--- config.mk ---
export PLATFORM = asap7
export DESIGN_NAME = spi_slave
export DESIGN_NICKNAME = d
export VERILOG_FILES = /design/src/rtl/spi_pkg.sv /design/src/rtl/spi_sync.sv /design/src/rtl/spi_slave.sv
export SDC_FILE = /design/constraint.sdc
export NUM_CORES = 1
export LEC_CHECK = 0
export BUFFER_PORTS_ARGS = -buffer_cell BUFx2_ASAP7_75t_R
export CORE_UTILIZATION = 52
export CORNER = WC
export DETAILED_ROUTE_END_ITERATION = 6
export PLACE_DENSITY = 0.75
export SLEW_MARGIN = 15
export SYNTH_ARGS = -nofsm -noshare
export SYNTH_HDL_FRONTEND = slang
export SYNTH_SLANG_ARGS = --single-unit
--- constraint.sdc ---
# times in ps, capacitances in fF
create_clock -name clk -period 432 [get_ports clk]
set_clock_uncertainty 20 [all_clocks]
set_input_delay 86.4 -clock clk [delete_from_list [all_inputs] [get_ports clk]]
set_output_delay 86.4 -clock clk [all_outputs]
set_load 0.5 [all_outputs]
--- src/rtl/spi_pkg.sv ---
// Shared constants for the SPI slave: mode encodings, FSM state codes and
// helpers that split a mode into its clock polarity and phase.
package spi_pkg;

  localparam logic [1:0] MODE_CPOL0_CPHA0 = 2'b00;
  localparam logic [1:0] MODE_CPOL0_CPHA1 = 2'b01;
  localparam logic [1:0] MODE_CPOL1_CPHA1 = 2'b10;
  localparam logic [1:0] MODE_CPOL1_CPHA0 = 2'b11;

  localparam logic STATE_IDLE   = 1'b0;
  localparam logic STATE_ACTIVE = 1'b1;

  function automatic logic mode_cpol(input logic [1:0] mode);
    return mode[1];
  endfunction

  // Modes 01 and 10 are the phase-1 encodings.
  function automatic logic mode_cpha(input logic [1:0] mode);
    return mode[1] ^ mode[0];
  endfunction

endpackage

--- src/rtl/spi_sync.sv ---
// Two-flop synchronizer for one asynchronous SPI pin, followed by a history
// flop so rising and falling edges of the synchronized level can be detected.
module spi_sync #(
  parameter logic RESET_VAL = 1'b0
) (
  input  logic clk,
  input  logic reset,
  input  logic d,
  output logic q,
  output logic rise,
  output logic fall
);

  logic meta;
  logic sync;
  logic hist;

  // NOTE: sequential state uses non-blocking assignments so every flop samples
  // the pre-edge value of its neighbour; blocking here would collapse the chain.
  always_ff @(posedge clk or negedge reset) begin
    if (!reset) begin
      meta <= RESET_VAL;
      sync <= RESET_VAL;
      hist <= RESET_VAL;
    end else begin
      meta <= d;
      sync <= meta;
      hist <= sync;
    end
  end

  assign q    = sync;
  assign rise = sync & ~hist;
  assign fall = ~sync & hist;

endmodule

--- src/rtl/spi_slave.sv ---
// SPI slave, all four modes, LSB first, oversampling sclk/cs_n/mosi in the clk
// domain. One-entry transmit buffer feeds the shift register at each frame start.
module spi_slave
  import spi_pkg::*;
#(
  parameter int WIDTH = 8
) (
  input  logic             clk,
  input  logic             reset,
  input  logic             sclk,
  input  logic             cs_n,
  input  logic             mosi,
  input  logic [1:0]       mode,
  input  logic [WIDTH-1:0] tx_data,
  input  logic             tx_valid,
  output logic             tx_ready,
  output logic [WIDTH-1:0] rx_data,
  output logic             rx_valid,
  output logic             underrun,
  output logic             abort,
  output logic             miso,
  output logic             miso_oe
);

  localparam int CW = (WIDTH > 1) ? $clog2(WIDTH) : 1;
  localparam logic [CW-1:0] LAST_BIT = CW'(WIDTH - 1);

  logic cs_q, cs_rise, cs_fall;
  logic sclk_q, sclk_rise, sclk_fall;
  logic mosi_q, mosi_rise, mosi_fall;
  logic [3:0] sync_unused;

  spi_sync #(.RESET_VAL(1'b1)) u_sync_cs (
    .clk(clk), .reset(reset), .d(cs_n), .q(cs_q), .rise(cs_rise), .fall(cs_fall)
  );
  spi_sync #(.RESET_VAL(1'b0)) u_sync_sclk (
    .clk(clk), .reset(reset), .d(sclk), .q(sclk_q), .rise(sclk_rise), .fall(sclk_fall)
  );
  spi_sync #(.RESET_VAL(1'b0)) u_sync_mosi (
    .clk(clk), .reset(reset), .d(mosi), .q(mosi_q), .rise(mosi_rise), .fall(mosi_fall)
  );

  assign sync_unused = {cs_q, sclk_q, mosi_rise, mosi_fall};

  logic             state;
  logic [1:0]       mode_q;
  logic [CW-1:0]    bit_cnt;
  logic [WIDTH-1:0] rx_shift;
  logic [WIDTH-1:0] tx_shift;
  logic [WIDTH-1:0] buf_data;
  logic             buf_full;
  logic             skip_shift;

  logic activate, deactivate;
  logic leading, trailing, sample_edge, shift_edge;
  logic frame_done, reload, buf_load;

  // NOTE: every signal gets a default at the top of always_comb so no path
  // leaves it unassigned, which would otherwise infer a latch.
  always_comb begin
    leading     = 1'b0;
    trailing    = 1'b0;
    sample_edge = 1'b0;
    shift_edge  = 1'b0;
    if (state == STATE_ACTIVE && !cs_rise) begin
      leading     = mode_cpol(mode_q) ? sclk_fall : sclk_rise;
      trailing    = mode_cpol(mode_q) ? sclk_rise : sclk_fall;
      sample_edge = mode_cpha(mode_q) ? trailing : leading;
      shift_edge  = mode_cpha(mode_q) ? leading  : trailing;
    end
  end

  assign activate   = (state == STATE_IDLE) && cs_fall;
  assign deactivate = (state == STATE_ACTIVE) && cs_rise;
  assign frame_done = sample_edge && (bit_cnt == LAST_BIT);
  assign reload     = activate || frame_done;
  assign buf_load   = tx_valid && !buf_full;

  always_ff @(posedge clk or negedge reset) begin
    if (!reset) begin
      state    <= STATE_IDLE;
      mode_q   <= MODE_CPOL0_CPHA0;
      bit_cnt  <= '0;
      rx_shift <= '0;
      rx_data  <= '0;
      rx_valid <= 1'b0;
      abort    <= 1'b0;
    end else begin
      rx_valid <= 1'b0;
      abort    <= 1'b0;
      if (activate) begin
        state   <= STATE_ACTIVE;
        mode_q  <= mode;
        bit_cnt <= '0;
      end else if (deactivate) begin
        // A partial frame is dropped; only the abort pulse reports it.
        state   <= STATE_IDLE;
        bit_cnt <= '0;
        abort   <= (bit_cnt != '0);
      end else if (sample_edge) begin
        rx_shift <= {mosi_q, rx_shift[WIDTH-1:1]};
        bit_cnt  <= frame_done ? '0 : bit_cnt + CW'(1);
        if (frame_done) begin
          rx_data  <= {mosi_q, rx_shift[WIDTH-1:1]};
          rx_valid <= 1'b1;
        end
      end
    end
  end

  // After a reload the next shift edge is swallowed: for phase 1 that is the
  // first leading edge, for phase 0 the trailing edge of the frame's last bit.
  always_ff @(posedge clk or negedge reset) begin
    if (!reset) begin
      tx_shift   <= '0;
      buf_data   <= '0;
      buf_full   <= 1'b0;
      skip_shift <= 1'b0;
      underrun   <= 1'b0;
    end else begin
      underrun <= 1'b0;
      if (reload) begin
        tx_shift   <= buf_full ? buf_data : '0;
        buf_full   <= 1'b0;
        underrun   <= !buf_full;
        skip_shift <= activate ? mode_cpha(mode) : 1'b1;
      end else if (shift_edge) begin
        if (skip_shift) skip_shift <= 1'b0;
        else            tx_shift   <= tx_shift >> 1;
      end
      // Placed after the reload so an entry accepted this cycle survives it.
      if (buf_load) begin
        buf_data <= tx_data;
        buf_full <= 1'b1;
      end
    end
  end

  assign tx_ready = !buf_full;
  assign miso_oe  = (state == STATE_ACTIVE);
  assign miso     = (state == STATE_ACTIVE) && tx_shift[0];

endmodule

==> impl_metrics.csv, run 1 <==
group,metric,value,unit
clocking,clk_latency,87,ps
sta,setup_violations,0,
routing,route.detailed.drc,0,
yosys,yosys.cell_types.count,24,
setup_path,cp.depth,6,
routing,route.m3.wl,245,µm
sta,final.setup.tns,0,ps
layout,fillCellCount,338,
setup_path,required,469,ps
global_routing,grt_pass1_vias,2023,
sta,slew_headroom,42.1,%
layout,diodes,0,
setup_path,worst-path-buf-inv,2,
global_routing,grt_usage,6.71,%
yosys,synth_flop_cell,"DFFASRHQNx1",
yosys,synthTopCellsByArea,"DFFASRHQNx1 (57%), OA211x2 (5.7%), AOI21x1 (5.4%)",
setup_path,worstRegToRegCells,6,
clocking,clock-sinks,49,
setup_path,setup.worst_path.end,"tx_shift[2]$_DFFE_PN0P_",
routing,routed_wirelength,500,µm
routing,wl_m4,49,µm
setup_path,cp-startpoint,"u_sync_sclk.q$_DFF_PN0_",
yosys,syn_area,32.7,µm²
clocking,cts.reportedPaths.clkPinSlew,71,ps
floorplanning,start_util,52.9,%
sta,period_minus_slack,421,ps
global_routing,grt_first_pass_wirelength,861,µm
setup_path,arrival,458,ps
place,place_ws,13.7,ps
setup_path,r2r_end,"tx_shift[2]$_DFFE_PN0P_",
floorplanning,num_io_pins,30,
layout,drive_gt1_share,36.3,%
global_routing,grt_remaining_overflow,0,
setup_path,crit_path_top_delay_cell,"DFFASRHQNx1",
yosys,async_flop_share,100,%
clocking,htree_num_levels,2,
setup_path,reg2reg_setup_slack,11,ps
global_routing,grt_use_m3,13.0,%
sta,hold_violations,0,
layout,fin_nets,315,
sta,worstMarginPinSlew,185,ps
yosys,syn_avg_cell_area,0.161,µm²
setup_path,r2r_start,"u_sync_sclk.q$_DFF_PN0_",
pwr,p_leak,400,nW
yosys,netlist.area_leader.share,56.8,%
run_status,run_status,"completed",
setup_path,worst_path_largest_cell_delay,121,ps
place,dpl.hpwl,377,µm
pwr,peakVddDrop,1830,µV
global_routing,use_m2,15.1,%
yosys,yosysMostFrequentCell,"DFFASRHQNx1",
routing,first_pass_iters,3,
yosys,ys_warn_count,1,
clocking,clock_path_buffers,2,
sta,fin_crit_sh,97.4,%
pwr,p_per_area,7030,nW/µm²
global_routing,grt_max_degree,27,
routing,wl_m2,190,µm
floorplanning,die_x,9.93,µm
sta,maxSlewViolCount,0,
job,cap_violations,0,
setup_path,path_common_cell,"OA211x2",
floorplanning,die_y,9.93,µm
yosys,ys_top_cells_by_count,"DFFASRHQNx1 (49), INVx1 (28), AO21x1 (16), OA211x2 (16), AOI21x1 (15)",
pwr,power.switching,91.5,µW
pwr,p_comb_share,28.8,%
yosys,ys_ff_latch,49,
layout,area_delta_synth_final,22.8,%
hold_path,worstHoldPathType,"input port to register",
clocking,cts-root-buf,"BUFx2",
setup_path,worstSetupStartpointType,"register",
sta,rsz0062_at_grt,"false",
pwr,p_clk_share,18.8,%
global_routing,busiest_layer,"M2",
routing,drt.antenna.violating_nets,0,
routing,wl_per_cell,1.40,µm
global_routing,grt_use_m4,2.48,%
routing,drt-vias-per-instance,5.91,
sta,worst_slack,11.3,ps
setup_path,setup.worst_path.end_class,"register",
setup_path,critPathMaxFanout,8,
yosys,synth.yosys.seq_area_share,56.8,%
pwr,seqPwrFrac,52.3,%
yosys,syn_inst,203,
floorplanning,core_area,61.7,µm²
place,port_buffers,29,
clocking,numCtsBuffers,5,
pwr,p_int,190,µW
floorplanning,rows,29,
setup_path,worstSetupPathType,"register to register",
routing,routed-via-count,2115,
place,place.gp.congestion,0.579,
setup_path,path_cells,"INVx2 -> AND3x1 -> OA211x2 -> BUFx6f -> OA211x2 -> AO21x1",
sta,fmax,2380,MHz
yosys,yosys.area.top_type,"DFFASRHQNx1",
routing,first_iter_violations,62,
pwr,sw_frac_of_total,32.4,%
clocking,cts_tree,"done",
setup_path,critPathTopFamily,"compound AO/OA/AOI/OAI gates",
floorplanning,die_area,98.5,µm²
layer usage:
metal	share of wire [%]	up-vias
M4	9.8	16
M1	-	816
M7	0	-
M2	38	1166
M5	3.0	0
M3	49	117
M6	0	0
repair_timing:
| item | in CTS | in global routing |
|---|---|---|
| setup buffers | 0 | 1 |
| hold buffers | 6 | 2 |
| setup endpoints to repair | 0 | 5 |
| endpoints found under the hold margin | 3 | 12 |
| gates resized for setup | 0 | 3 |
flip-flops by register name (all words and copies together), names as in the netlist, 3 cells and up:
signal	cells
rx_data	8
buf_data	8
rx_shift	7
tx_shift	8
bit_cnt	3
worst min-delay path by stage:
stage / slack [ps] / from / cells after the start / end
finish: 13 / mode[1] / 3 / skip_shift$_DFFE_PN0P_
detailed placement: 49 / u_sync_cs.meta$_DFF_PN1_ / 1 / u_sync_cs.q$_DFF_PN1_
global route: 6 / mode[1] / 3 / skip_shift$_DFFE_PN0P_
global placement: 49 / u_sync_mosi.meta$_DFF_PN0_ / 1 / u_sync_mosi.q$_DFF_PN0_
CTS: 0.05 / tx_data[7] / 2 / buf_data[7]$_DFFE_PN0P_
floorplan: 24 / reset / 0 / u_sync_cs.hist$_DFF_PN1_
worst min-delay path, stage by stage:
cell and delay [ps]:
BUFx2 21, XNOR2x2 33, AOI22x1 13
logic make-up after synthesis:
logic type,Yosys count,synth area share [%]
AO/OA/AOI/OAI,66,21.6
flip-flops,49,56.8
other,1,0.134
AND/OR/NAND/NOR,45,12.4
XOR/XNOR,2,0.982
buffers and inverters,40,7.99
metrics by stage:
stage / hold WS, ps / utilization, % / power, mW / area, µm² / cells
after floorplan: 23.6 / - / 0.214 / 34.8 / 251
after global placement: 48.8 / 62.3 / 0.230 / 38.4 / 341
after detailed placement: 48.5 / 62.3 / 0.231 / 38.4 / 341
after CTS: 0.0511 / 64.2 / 0.283 / 39.6 / 355
after global routing: 6.34 / 65.0 / 0.294 / 40.1 / 358
final: 12.8 / 65.0 / 0.282 / 40.1 / 358
layout by cell type, fill, tap and decap left out, types with 3 or more instances in the layout:
cell type / Yosys / final
AND2x2: 8 / 8
AND3x1: 14 / 14
AO21x1: 16 / 16
AOI21x1: 15 / 15
BUFx2: 5 / 51
DFFASRHQNx1: 49 / 49
INVx1: 28 / 27
INVx2: 2 / 3
NAND2x1: 9 / 9
NOR2x1: 4 / 3
OA211x2: 16 / 16
OA21x2: 14 / 14
OAI21x1: 4 / 4
OR2x2: 3 / 3
OR3x1: 3 / 3
TIEHIx1: 1 / 49
power groups by stage:
stage	Sequential [mW]	Clock, mW	Combinational [mW]
final	0.148	0.0532	0.0813
after detailed placement	0.151	0	0.0803
after floorplan	0.149	0	0.0649
after global routing	0.150	0.0574	0.0867
after global placement	0.150	0	0.0795
after CTS	0.148	0.0542	0.0813
final cells by class:
cell class	instances	area [µm²]	share of cell area (%)
inverter	31	1.44	3.60
tap	58	1.69	4.22
multi-input combinational	113	11.5	28.7
sequential	49	18.6	46.3
timing repair buffer	50	4.01	9.99
tie	49	2.14	5.34
clock inverter	1	0.117	0.291
clock buffer	7	0.642	1.60
Power figures use the tool's default switching activity.
==> inputs of run 2 (changes only) <==
--- a/config.mk
+++ b/config.mk
@@ -9,8 +9,10 @@
 export CORE_UTILIZATION = 52
 export CORNER = WC
 export DETAILED_ROUTE_END_ITERATION = 6
-export PLACE_DENSITY = 0.75
+export PLACE_DENSITY = 0.77
 export SLEW_MARGIN = 15
 export SYNTH_ARGS = -nofsm -noshare
 export SYNTH_HDL_FRONTEND = slang
+export SYNTH_HIERARCHICAL = 1
+export SYNTH_MINIMUM_KEEP_SIZE = 0
 export SYNTH_SLANG_ARGS = --single-unit
==> constraint.sdc (replaced) <==
# times in ps, capacitances in fF
create_clock -name clk -period 340 [get_ports clk]
set_clock_uncertainty 20 [all_clocks]
set_input_delay 68 -clock clk [delete_from_list [all_inputs] [get_ports clk]]
set_output_delay 68 -clock clk [all_outputs]
set_load 0.5 [all_outputs]
==> impl_metrics.csv, run 2 <==
group,metric,value,unit
run_status,run_status,"complete, but fails checks",
run_status,violations,"negative setup slack",
setup_path,worst-path-buf-inv,2,
setup_path,r2r_end,"bit_cnt[0]$_DFFE_PN0P_",
global_routing,grt_usage,7.43,%
clocking,clock-sinks,49,
hold_path,worstHoldPathType,"input port to register",
sta,worst_slack,-74.3,ps
sta,setup_violations,33,
yosys,ys_warn_count,35,
clocking,numCtsBuffers,5,
setup_path,worstSetupStartpointType,"register",
setup_path,cp-startpoint,"u_sync_sclk/q$_DFF_PN0_",
layout,drive_gt1_share,45.2,%
routing,routed-via-count,2233,
floorplanning,num_io_pins,30,
sta,rsz0062_at_grt,"true",
routing,routed_wirelength,568,µm
layout,mostFrequentLayoutCell,"BUFx2",
routing,first_iter_violations,26,
layout,diodes,0,
routing,drt-vias-per-instance,5.57,
global_routing,grt_max_degree,16,
setup_path,crit_path_top_delay_cell,"DFFASRHQNx1",
setup_path,required,376,ps
setup_path,path_cells,"INVx4 -> AND2x4 -> AND2x4 -> AO21x2 -> BUFx6f -> AND2x4 -> XNOR2x2 -> AND2x2",
place,place_ws,-64.9,ps
clocking,cts_tree,"done",
global_routing,grt_first_pass_wirelength,945,µm
sta,final.setup.tns,-1881,ps
job,cap_violations,0,
pwr,p_per_area,8990,nW/µm²
clocking,cts.reportedPaths.clkPinSlew,60,ps
global_routing,grt_pass1_vias,2108,
routing,first_pass_iters,2,
setup_path,worstRegToRegCells,8,
pwr,power,408,µW
place,place.gp.congestion,0.522,
floorplanning,start_util,53.4,%
setup_path,arrival,451,ps
setup_path,reg2reg_setup_slack,-74,ps
pwr,p_leak,491,nW
floorplanning,rows,29,
yosys,syn_inst,201,
sta,slew_headroom,73.5,%
setup_path,setup.worst_path.end,"bit_cnt[0]$_DFFE_PN0P_",
setup_path,path_common_cell,"AND2x4",
routing,wl_per_cell,1.42,µm
floorplanning,die_x,9.99,µm
sta,maxSlewViolCount,0,
sta,fin_crit_sh,122,%
layout,reg.largest.list,"buf_data (8), rx_data (8), tx_shift (8)",
layout,fin_nets,358,
sta,fmax,2410,MHz
floorplanning,die_area,99.8,µm²
sta,period_minus_slack,414,ps
clocking,cts-root-buf,"BUFx2",
global_routing,grt_remaining_overflow,0,
setup_path,setup.worst_path.end_class,"register",
sta,worstMarginPinSlew,84.8,ps
setup_path,r2r_start,"u_sync_sclk/q$_DFF_PN0_",
clocking,htree_num_levels,2,
floorplanning,core_area,62.2,µm²
yosys,syn_area,33.2,µm²
place,dpl.hpwl,387,µm
layout,fin_util,73.0,%
yosys,syn_avg_cell_area,0.165,µm²
clocking,clock_path_buffers,2,
routing,drt.antenna.violating_nets,0,
setup_path,worst_path_largest_cell_delay,109,ps
setup_path,cp.depth,8,
clocking,clk_latency,83,ps
layout,layout_common_cells,"BUFx2 (74), DFFASRHQNx1 (49), TIEHIx1 (49)",
floorplanning,die_y,9.99,µm
setup_path,critPathTopFamily,"simple AND/OR/NAND/NOR gates",
routing,route.detailed.drc,0,
sta,hold_violations,0,
pwr,peakVddDrop,2480,µV
setup_path,worstSetupPathType,"register to register",
layout,area_delta_synth_final,36.6,%
place,port_buffers,29,
setup_path,critPathMaxFanout,3,
==> run 2: layout make-up <==
cell class / count / area (µm²)
Sequential cell: 49 / 18.6
Fill cell: 315 / 16.8
Multi-Input combinational cell: 118 / 12.8
Timing Repair Buffer: 95 / 8.25
Tie cell: 49 / 2.14
Tap cell: 58 / 1.69
Inverter: 23 / 1.22
Clock buffer: 8 / 0.583
Timing Repair inverter: 1 / 0.0583
==> run 2: worst min-delay path, cell delays in order <==
cell,delay (ps)
BUFx2,26
AND3x1,25
AO21x1,27
==> run 2: power breakdown <==
group	internal [mW]	total (mW)	switching, mW
clock	0.0185	0.0573	0.0388
combinational	0.0866	0.151	0.0644
sequential	0.166	0.199	0.0324
total	0.271	0.408	0.136
==> run 2: worst min path at each step <==
stage,startpoint,slack (ps),endpoint,cells past startpoint
floorplan,reset,5,u_sync_cs/hist$_DFF_PN1_,0
global route,mode[0],4,mode_q[0]$_DFFE_PN0P_,3
detailed placement,u_sync_sclk/meta$_DFF_PN0_,48,u_sync_sclk/q$_DFF_PN0_,1
global placement,u_sync_sclk/meta$_DFF_PN0_,48,u_sync_sclk/q$_DFF_PN0_,1
CTS,cs_n,3,u_sync_cs/meta$_DFF_PN1_,3
finish,mode[0],12,mode_q[0]$_DFFE_PN0P_,3
==> run 2: per-stage QoR <==
step / area [µm²] / hold slack [ps] / instances
after global routing: 45.4 / 3.79 / 401
after CTS: 44.3 / 2.96 / 394
after global placement: 40.8 / 47.9 / 356
final: 45.4 / 11.6 / 401
after detailed placement: 40.8 / 48.4 / 356
after floorplan: 35.2 / 5.16 / 246
==> run 2: what timing repair did <==
action,4_1_cts,5_1_grt
endpoints found under the hold margin,26,3
hold buffers,18,3
gates cloned,2,0
resized for setup,17,16
pin swaps,2,2
setup buffers,10,4
setup endpoints to repair,34,35
==> run 2: routing by layer <==
metal	up-vias	GRT usage [%]	routed length (µm)
M1	884	-	-
M2	1238	15.0	201
M3	95	16.2	310
M4	16	2.79	42
M5	0	2.06	14
M6	0	0	0
M7	-	0	0
==> inputs of run 3 (changes only) <==
--- a/config.mk
+++ b/config.mk
@@ -6,10 +6,10 @@
 export NUM_CORES = 1
 export LEC_CHECK = 0
 export BUFFER_PORTS_ARGS = -buffer_cell BUFx2_ASAP7_75t_R
-export CORE_UTILIZATION = 52
+export CORE_UTILIZATION = 63
 export CORNER = WC
 export DETAILED_ROUTE_END_ITERATION = 6
-export PLACE_DENSITY = 0.77
+export PLACE_DENSITY = 0.86
 export SLEW_MARGIN = 15
 export SYNTH_ARGS = -nofsm -noshare
 export SYNTH_HDL_FRONTEND = slang
==> constraint.sdc (replaced) <==
# times in ps, capacitances in fF
create_clock -name clk -period 480 [get_ports clk]
set_clock_uncertainty 20 [all_clocks]
set_input_delay 96 -clock clk [delete_from_list [all_inputs] [get_ports clk]]
set_output_delay 96 -clock clk [all_outputs]
set_load 0.5 [all_outputs]
==> impl_metrics.csv, run 3 (synthesized netlist as in run 2, its figures left out) <==
group,metric,value,unit
floorplanning,rows,26,
layout,fin_util,77.8,%
routing,routed_wirelength,457,µm
routing,drt-vias-per-instance,5.83,
clocking,cts-resized-gates,0,
routing,route.m3.wl,242,µm
sta,setup_violations,0,
layout,area_delta_synth_final,18.1,%
clocking,htree_num_levels,2,
clocking,cts_tree,"done",
sta,maxSlewViolCount,0,
routing,routed.top_layer,"M5",
routing,drt.antenna.violating_nets,0,
clocking,cts-root-buf,"BUFx2",
hold_path,min-delay-start,"cs_n",
layout,drive_gt1_share,32.3,%
hold_path,hold_end,"u_sync_cs/meta$_DFF_PN1_",
layout,diodes,0,
sta,fmax,2250,MHz
place,place.gp.congestion,0.521,
pwr,p_leak,353,nW
routing,route.detailed.drc,0,
routing,routed-via-count,1965,
floorplanning,die_area,85.7,µm²
setup_path,critPathMaxFanout,9,
routing,first_pass_iters,2,
setup_path,worstSetupStartpointType,"register",
sta,hold_ws,7.47,ps
sta,rsz0062_at_grt,"false",
global_routing,grt_max_degree,30,
floorplanning,die_y,9.26,µm
clocking,cts.reportedPaths.clkPinSlew,62,ps
sta,period_minus_slack,445,ps
setup_path,worstSetupPathType,"register to register",
setup_path,arrival,485,ps
setup_path,reg2reg_setup_slack,35,ps
layout,fin_nets,300,
sta,fin_crit_sh,92.7,%
routing,wl_per_cell,1.36,µm
global_routing,grt_pass1_vias,1842,
run_status,run_status,"completed",
floorplanning,die_x,9.26,µm
routing,wl_m4,43,µm
sta,slew_headroom,28.2,%
pwr,peakVddDrop,1910,µV
layout,regArea,18.6,µm²
setup_path,r2r_end,"tx_shift[7]$_DFFE_PN0P_",
sta,worstMarginPinSlew,230,ps
global_routing,grt_usage,6.94,%
setup_path,required,520,ps
job,cap_violations,0,
hold_path,worstHoldPathType,"input port to register",
floorplanning,start_util,65.8,%
layout,multiInputGateArea,12.2,µm²
place,dpl-instance-area,38.2,µm²
global_routing,grt_first_pass_wirelength,792,µm
layout,layout_common_cells,"DFFASRHQNx1 (49), TIEHIx1 (49), BUFx2 (44)",
clocking,clk_latency,86,ps
sta,hold_violations,0,
layout,reg.largest.list,"buf_data (8), rx_data (8), tx_shift (8)",
global_routing,grt_remaining_overflow,0,
sta,final.setup.tns,0,ps
floorplanning,num_io_pins,30,
setup_path,r2r_start,"u_sync_sclk/q$_DFF_PN0_",
floorplanning,core_area,50.4,µm²
pwr,p_per_area,6860,nW/µm²
routing,wl_m2,157,µm
clocking,clock-sinks,49,
layout,fin_area,39.2,µm²
hold_path,worstHoldPathCells,2,
clocking,numCtsBuffers,5,
setup_path,worstRegToRegCells,7,
layout,fillCellCount,250,
place,port_buffers,29,
routing,first_iter_violations,27,
clocking,clock_path_buffers,2,
setup_path,setup.worst_path.end_class,"register",
place,dpl.hpwl,348,µm
run 3: routing by layer:
metal  up-vias  track usage, %
M1         765               -
M2        1087            14.5
M3          98            14.4
M4          15            3.12
M5           0            1.97
M6           0               0
M7           -               0
run 3: power breakdown:
| part | switching [mW] | internal [mW] |
|---|---|---|
| Clock | 0.0294 | 0.0156 |
| Sequential | 0.0236 | 0.118 |
| Combinational | 0.0381 | 0.0440 |
run 3: area by class of cell:
| cell class | instances | area share, % |
|---|---|---|
| tie | 49 | 5.47 |
| timing repair buffer | 39 | 7.25 |
| multi-input combinational | 117 | 31.2 |
| clock buffer | 6 | 1.38 |
| sequential | 49 | 47.4 |
| clock inverter | 2 | 0.409 |
| inverter | 23 | 3.05 |
| tap | 52 | 3.87 |
run 3: worst max path at each step:
stage                                       start                       to  slack [ps]
after floorplan           u_sync_sclk/q$_DFF_PN0_   skip_shift$_DFFE_PN0P_          63
after global placement    u_sync_sclk/q$_DFF_PN0_  tx_shift[7]$_DFFE_PN0P_          51
after detailed placement  u_sync_sclk/q$_DFF_PN0_  tx_shift[7]$_DFFE_PN0P_          46
after CTS                 u_sync_sclk/q$_DFF_PN0_  tx_shift[7]$_DFFE_PN0P_          34
after global routing      u_sync_sclk/q$_DFF_PN0_  tx_shift[7]$_DFFE_PN0P_          24
final                     u_sync_sclk/q$_DFF_PN0_  tx_shift[7]$_DFFE_PN0P_          35
run 3: timing repair:
item,CTS,global route
setup buffers,0,0
endpoints found under the hold margin,3,1
hold buffers,3,1
run 3: critical path: stages, from the launching register on:
cell	delay, ps
DFFASRHQNx1	116
INVx4	23
NOR2x2	22
AND2x2	34
AO21x1	65
NAND2x2	62
AND4x1	54
AO21x2	26
run 3: per-stage QoR:
step	total power [mW]	cells	setup WS (ps)
floorplan	0.214	246	62.9
global placement	0.224	325	50.5
detailed placement	0.226	325	45.7
CTS	0.270	336	34.3
global route	0.278	337	23.6
finish	0.269	337	34.9
